==> src/rtl/mem_pkg.sv <==
// Shared definitions for the MEM-stage load/store engine: size codes,
// FSM state encoding, byte-strobe constants and the alignment rule.
package mem_pkg;

  typedef enum logic [1:0] {
    ST_IDLE,
    ST_BUSY,
    ST_DONE
  } state_t;

  localparam logic [1:0] SZ_BYTE = 2'b00;
  localparam logic [1:0] SZ_HALF = 2'b01;
  localparam logic [1:0] SZ_WORD = 2'b10;

  // size_in bit selecting zero-extension on loads
  localparam int unsigned UNS_BIT = 2;

  localparam logic [3:0] STRB_NONE    = 4'b0000;
  localparam logic [3:0] STRB_BYTE    = 4'b0001;
  localparam logic [3:0] STRB_HALF_LO = 4'b0011;
  localparam logic [3:0] STRB_HALF_HI = 4'b1100;
  localparam logic [3:0] STRB_WORD    = 4'b1111;

  // Size code 2'b11 is handled as a word everywhere.
  function automatic logic is_misaligned(input logic [1:0] size, input logic [1:0] lane);
    case (size)
      SZ_BYTE: return 1'b0;
      SZ_HALF: return lane[0];
      default: return lane != 2'b00;
    endcase
  endfunction

endpackage

==> src/rtl/mem_lane_align.sv <==
// Combinational byte-lane steering: store replication/strobes and
// load extraction with sign or zero extension.
module mem_lane_align import mem_pkg::*; (
  input  logic [1:0]  st_size,
  input  logic [1:0]  st_lane,
  input  logic [31:0] st_data,
  output logic [31:0] st_wdata,
  output logic [3:0]  st_wstrb,
  input  logic [1:0]  ld_size,
  input  logic        ld_uns,
  input  logic [1:0]  ld_lane,
  input  logic [31:0] ld_rdata,
  output logic [31:0] ld_value
);

  logic [7:0]  ld_byte;
  logic [15:0] ld_half;

  always_comb begin
    st_wdata = st_data;
    st_wstrb = STRB_WORD;
    case (st_size)
      SZ_BYTE: begin
        st_wdata = {4{st_data[7:0]}};
        st_wstrb = STRB_BYTE << st_lane;
      end
      SZ_HALF: begin
        st_wdata = {2{st_data[15:0]}};
        st_wstrb = st_lane[1] ? STRB_HALF_HI : STRB_HALF_LO;
      end
      default: ;
    endcase
  end

  always_comb begin
    ld_byte  = ld_rdata[{ld_lane, 3'b000} +: 8];
    ld_half  = ld_rdata[{ld_lane[1], 4'b0000} +: 16];
    ld_value = ld_rdata;
    case (ld_size)
      SZ_BYTE: ld_value = ld_uns ? {24'h0, ld_byte} : {{24{ld_byte[7]}}, ld_byte};
      SZ_HALF: ld_value = ld_uns ? {16'h0, ld_half} : {{16{ld_half[15]}}, ld_half};
      default: ;
    endcase
  end

endmodule

==> src/rtl/mem_access_unit.sv <==
// MEM-stage load/store engine: one req/ack bus transaction per access,
// pipeline stall while outstanding, timeout abort with a bus_err pulse.
module mem_access_unit import mem_pkg::*; #(
  parameter int unsigned TIMEOUT = 16
) (
  input  logic        clk,
  input  logic        rst,
  input  logic        mio_in,
  input  logic        we_in,
  input  logic [31:0] addr_in,
  input  logic [31:0] wdata_in,
  input  logic [2:0]  size_in,
  input  logic        flush,
  output logic        bus_req,
  output logic        bus_we,
  output logic [31:0] bus_addr,
  output logic [31:0] bus_wdata,
  output logic [3:0]  bus_wstrb,
  input  logic        bus_ack,
  input  logic [31:0] bus_rdata,
  output logic [31:0] load_data,
  output logic        stall,
  output logic        exc_misalign,
  output logic        bus_err
);

  state_t      state;
  logic [7:0]  cnt;
  logic [1:0]  ld_size;
  logic        ld_uns;
  logic [1:0]  ld_lane;
  logic        flush_q;
  logic        misaligned;
  logic        accept;
  logic        kill;
  logic        expired;
  logic [31:0] st_wdata;
  logic [3:0]  st_wstrb;
  logic [31:0] ld_value;

  mem_lane_align u_align (
    .st_size  (size_in[1:0]),
    .st_lane  (addr_in[1:0]),
    .st_data  (wdata_in),
    .st_wdata (st_wdata),
    .st_wstrb (st_wstrb),
    .ld_size  (ld_size),
    .ld_uns   (ld_uns),
    .ld_lane  (ld_lane),
    .ld_rdata (bus_rdata),
    .ld_value (ld_value)
  );

  always_comb begin
    misaligned   = is_misaligned(size_in[1:0], addr_in[1:0]);
    exc_misalign = mio_in && misaligned;
    accept       = (state == ST_IDLE) && mio_in && !misaligned && !flush;
    // Accept cycle stalls combinationally so the EX/MEM latch holds at once.
    stall        = accept || (state == ST_BUSY);
    kill         = flush || flush_q;
    expired      = (cnt == 8'(TIMEOUT - 1));
  end

  always_ff @(posedge clk) begin
    if (rst) begin
      state     <= ST_IDLE;
      cnt       <= '0;
      bus_req   <= 1'b0;
      bus_we    <= 1'b0;
      bus_addr  <= '0;
      bus_wdata <= '0;
      bus_wstrb <= STRB_NONE;
      load_data <= '0;
      bus_err   <= 1'b0;
      ld_size   <= SZ_WORD;
      ld_uns    <= 1'b0;
      ld_lane   <= '0;
      flush_q   <= 1'b0;
    end else begin
      bus_err <= 1'b0;
      case (state)
        ST_IDLE: begin
          flush_q <= 1'b0;
          cnt     <= '0;
          if (accept) begin
            bus_req   <= 1'b1;
            bus_we    <= we_in;
            bus_addr  <= {addr_in[31:2], 2'b00};
            bus_wdata <= we_in ? st_wdata : '0;
            bus_wstrb <= we_in ? st_wstrb : STRB_NONE;
            ld_size   <= size_in[1:0];
            ld_uns    <= size_in[UNS_BIT];
            ld_lane   <= addr_in[1:0];
            state     <= ST_BUSY;
          end
        end
        ST_BUSY: begin
          if (flush) flush_q <= 1'b1;
          // Ack is checked first so a same-cycle ack beats the timeout.
          if (bus_ack) begin
            bus_req <= 1'b0;
            if (!bus_we && !kill) load_data <= ld_value;
            state <= ST_DONE;
          end else if (expired) begin
            bus_req <= 1'b0;
            if (!kill) begin
              bus_err <= 1'b1;
              if (!bus_we) load_data <= '0;
            end
            state <= ST_DONE;
          end else begin
            cnt <= cnt + 8'd1;
          end
        end
        ST_DONE: state <= ST_IDLE;
        default: state <= ST_IDLE;
      endcase
    end
  end

endmodule

==> config.mk <==
export PLATFORM = asap7
export DESIGN_NAME = mem_access_unit
export DESIGN_NICKNAME = d
export VERILOG_FILES = /design/src/rtl/mem_pkg.sv /design/src/rtl/mem_lane_align.sv /design/src/rtl/mem_access_unit.sv
export SDC_FILE = /design/constraint.sdc
export NUM_CORES = 1
export LEC_CHECK = 0
export BUFFER_PORTS_ARGS = -buffer_cell BUFx4_ASAP7_75t_R
export CAP_MARGIN = 20
export CORE_MARGIN = 3
export CORE_UTILIZATION = 54
export CORNER = BC
export CTS_BUF_LIST = BUFx4_ASAP7_75t_R
export DETAILED_ROUTE_END_ITERATION = 12
export PLACE_DENSITY = 0.93
export REMOVE_ABC_BUFFERS = 1
export SLEW_MARGIN = 20
export SYNTH_ARGS = -nofsm -noshare
export SYNTH_HDL_FRONTEND = slang
export SYNTH_SLANG_ARGS = --single-unit
==> constraint.sdc <==
# times in ps, capacitances in fF
create_clock -name clk -period 240 [get_ports clk]
set_clock_uncertainty 20 [all_clocks]
set_input_delay 24 -clock clk [delete_from_list [all_inputs] [get_ports clk]]
set_output_delay 24 -clock clk [all_outputs]
set_load 1 [all_outputs]
==> reports/summary.txt <==
Hold Violations, Final - 1
Failing checks - negative hold slack
Power Density - 13830 nW/um2
CP Capture Type - register
H-tree depth - 4
GRT busiest layer - M3
Placed inst area - 109.4 um2
R2r setup slk - 7 ps
CTS Buf Count - 17
Netlist cell types - 33
DRC - 0
Synth top area share - 0.3861
Final wirelength - 3.337 mm
Crit-path max FO - 13
Post-Syn Instances - 722
Post-DRT Antenna Nets - 0
# setup viols final - 0
DR vias - 8771
Cell taking the most area after synthesis - DFFHQNx1
Critical path type - register to register
N_diodes - 0
YS warnings - 1
Period Utilization, post-route - 0.9702
VDD IR-drop max - 5.192 mV
Max Root-Sink Buffers - 2
Seq/Total Area, Yosys - 0.3861
Slowest stage delay, CP - 57 ps
First-pass GRT wire length - 4.643 mm
Routed vias/inst - 7.102
Hold_ws - -0.2678 ps
Simple-gate share of the synthesized area - 0.1820
Share of cells above drive strength 1 - 0.5538
CP Cell Sequence - BUFx3, OA211x2, OR3x1, AO21x1, BUFx3, OAI22x1, BUFx2
Core Rows - 46
Max_cap viols - 0
Die Wd - 18.79 um
Startpoint types - register
WP data arrival - 260 ps
Worst-margin pin slew - 73.42 ps
Slew headroom - 0.7706
Area Growth Syn to Fin - 44.68%
Drt first pass iters - 4
IO Pins - 210
Leakage Power - 84.05 nW
Largest family of logic cells by synthesized area - compound AO/OA/AOI/OAI gates
Critical path's most frequent cell - BUFx3
Die area - 353.1 um2
Die height - 18.79 um
Final Max Slew Viols - 0
Starting DRT DRC Count - 257
Post-synthesis xor/xnor area fraction - 0
GRT overflow - 0
M2 usage - 0.1858
HP Class - input pin to register
RSZ-0062 raised after global routing - false
Total clock sinks - 117
Worst hold path depth - 4
CP Data Required Time - 267 ps
Synth Cell Area - 88.37 um2
Core ar. - 158.3 um2
Worst path slowest cell - DFFHQNx2
CTS tree - built
Adder-cell share of the synthesized area - 0
Clk Latency, worst-skew pair - 55 ps
DP HPWL - 1.999 mm
M4 GRT Util - 0.07284
Pin count of the biggest net entering global routing - 44
Hold path endpoint - bus_wdata[12]
Yosys reg bits - 117
Complex-gate fraction of the synthesized area - 0.2973
M3 Usage GRT - 0.2192
Worst reg-to-reg path cell count - 7
Final Critical Period - 232.8 ps
FF-to-FF Start - ld_lane[1]
Top cells by area, synth - DFFHQNx1 39%, OA211x2 10%, INVx1 7.0%, OAI22x1 6.6%, AO21x1 5.8%
Post-layout power - 1.768 mW
Clock transition at path regs - 22 ps
Status - complete, but fails checks
IO Port Bufs - 207
Reg-to-reg endpoint - load_data[30]
Initial Util - 0.5583
Placer Congestion - 0.5675
Crit path from - ld_lane[1]
Routed len/inst - 2.702 um
Final Instance Area - 127.9 um2
Total track usage - 0.1062
Post-layout net count - 1235
Mapped Avg Cell Area - 0.1224 um2
Fmax - 4295 MHz
Root Driver - BUFx4
Hold_sp - wdata_in[12]
Vias in the first global route - 8323
repair_timing:
| item | 4_1_cts | 5_1_grt |
|---|---|---|
| setup buffers | 2 | 1 |
| gates resized for setup | 1 | 1 |
| endpoints found under the hold margin | 93 | 10 |
| pin swaps | 2 | 0 |
| gates cloned | 1 | 0 |
| endpoints found under the setup margin | 1 | 4 |
| hold buffers | 197 | 7 |
critical path: cells and delay by family, from the launching register on:
kind                   cells  cell delay, ps
buffers and inverters      3              67
DFF                        1              57
and+or+nand+nor            1              20
AOI/OAI and AO/OA          3              56
worst max-delay path by stage:
stage	slack (ps)	end
6_report	7	load_data[30]
5_1_grt	2	stall
4_1_cts	6	load_data[30]
3_5_place_dp	19	load_data[4]
3_3_place_gp	21	load_data[30]
2_1_floorplan	-99	bus_wstrb[2]
layout make-up:
class	instances	area (um2)
multi-input combinational	407	42.46
tie	2	0.08748
timing repair buffer	443	39.03
inverter	142	6.226
clock inverter	15	1.502
clock buffer	17	1.735
sequential	117	34.13
fill	575	30.43
tap	92	2.683
flip-flops by register name (all words and copies together) (netlist names), 2 cells and up:
signal / count
bus_addr: 30
bus_wdata: 32
bus_wstrb: 4
cnt: 8
ld_lane: 2
ld_size: 2
load_data: 32
state: 2
where the power goes:
part | internal, mW | leakage, nW | switching [mW] | total [mW]
combinational | 0.248 | 62.6 | 0.189 | 0.437
clock | 0.207 | 2.25 | 0.338 | 0.546
sequential | 0.771 | 19.2 | 0.0143 | 0.785
total | 1.23 | 84.1 | 0.542 | 1.77
cells by family (layout without fill, tap and decap cells):
family | count (synthesis) | count (layout)
AOI/OAI and AO/OA | 227 | 227
buffers and inverters | 198 | 617
DFF | 117 | 117
other | 1 | 2
and+or+nand+nor | 179 | 180
Yosys cell counts:
| cell | instances |
|---|---|
| INVx1 | 141 |
| DFFHQNx1 | 117 |
| OA211x2 | 78 |
| AO21x1 | 59 |
| AND2x2 | 49 |
| OR3x1 | 48 |
| OAI22x1 | 40 |
| BUFx2 | 36 |
| NAND2x1 | 29 |
| NOR2x1 | 27 |
| AOI21x1 | 18 |
| OA21x2 | 14 |
| AND3x1 | 8 |
| BUFx6f | 8 |
| AO221x1 | 6 |
| OR2x2 | 6 |
| BUFx3 | 5 |
| BUFx12f | 4 |
| OR4x1 | 4 |
| AOI211x1 | 3 |
| BUFx4f | 3 |
| OA22x2 | 3 |
| OAI21x1 | 3 |
| AND4x1 | 2 |
| AND5x1 | 2 |
| AO32x1 | 2 |
| AND2x4 | 1 |
| AO31x2 | 1 |
| INVx2 | 1 |
| NOR2x2 | 1 |
| NOR3x1 | 1 |
| OR2x6 | 1 |
| TIELOx1 | 1 |
cells in the final DEF (no fill, tap or decap), types with 4 or more instances in the layout:
cell type	n
AND2x2	49
AND3x1	8
INVx3	4
OAI22x1	40
OA21x2	14
NAND2x1	29
AOI21x1	18
NOR2x1	27
OR4x1	4
AO21x1	59
DFFHQNx1	116
OR2x2	7
INVx1	141
OA211x2	78
BUFx6f	4
BUFx3	28
BUFx4	224
AO221x1	6
OR3x1	47
BUFx2	204
INVx5	5
metrics by stage:
step / utilization / hold WS (ps) / TNS [ps] / setup WS (ps) / instances
global placement: 0.6910 / 15.17 / 0 / 21.18 / 995
detailed placement: 0.6910 / 15.53 / 0 / 19.05 / 995
global route: 0.8078 / -1.126 / 0 / 2.208 / 1235
CTS: 0.8039 / 0.008618 / 0 / 5.681 / 1227
finish: 0.8078 / -0.2678 / 0 / 7.159 / 1235
floorplan: - / -1.266 / -7322 / -99.43 / 667
layer usage:
layer / routed length [um] / part of all wire
M2: 882 / 0.26
M5: 222 / 0.067
M3: 1608 / 0.48
M6: 0 / 0
M7: 0 / 0
M4: 623 / 0.19
Power figures use the tool's default switching activity.
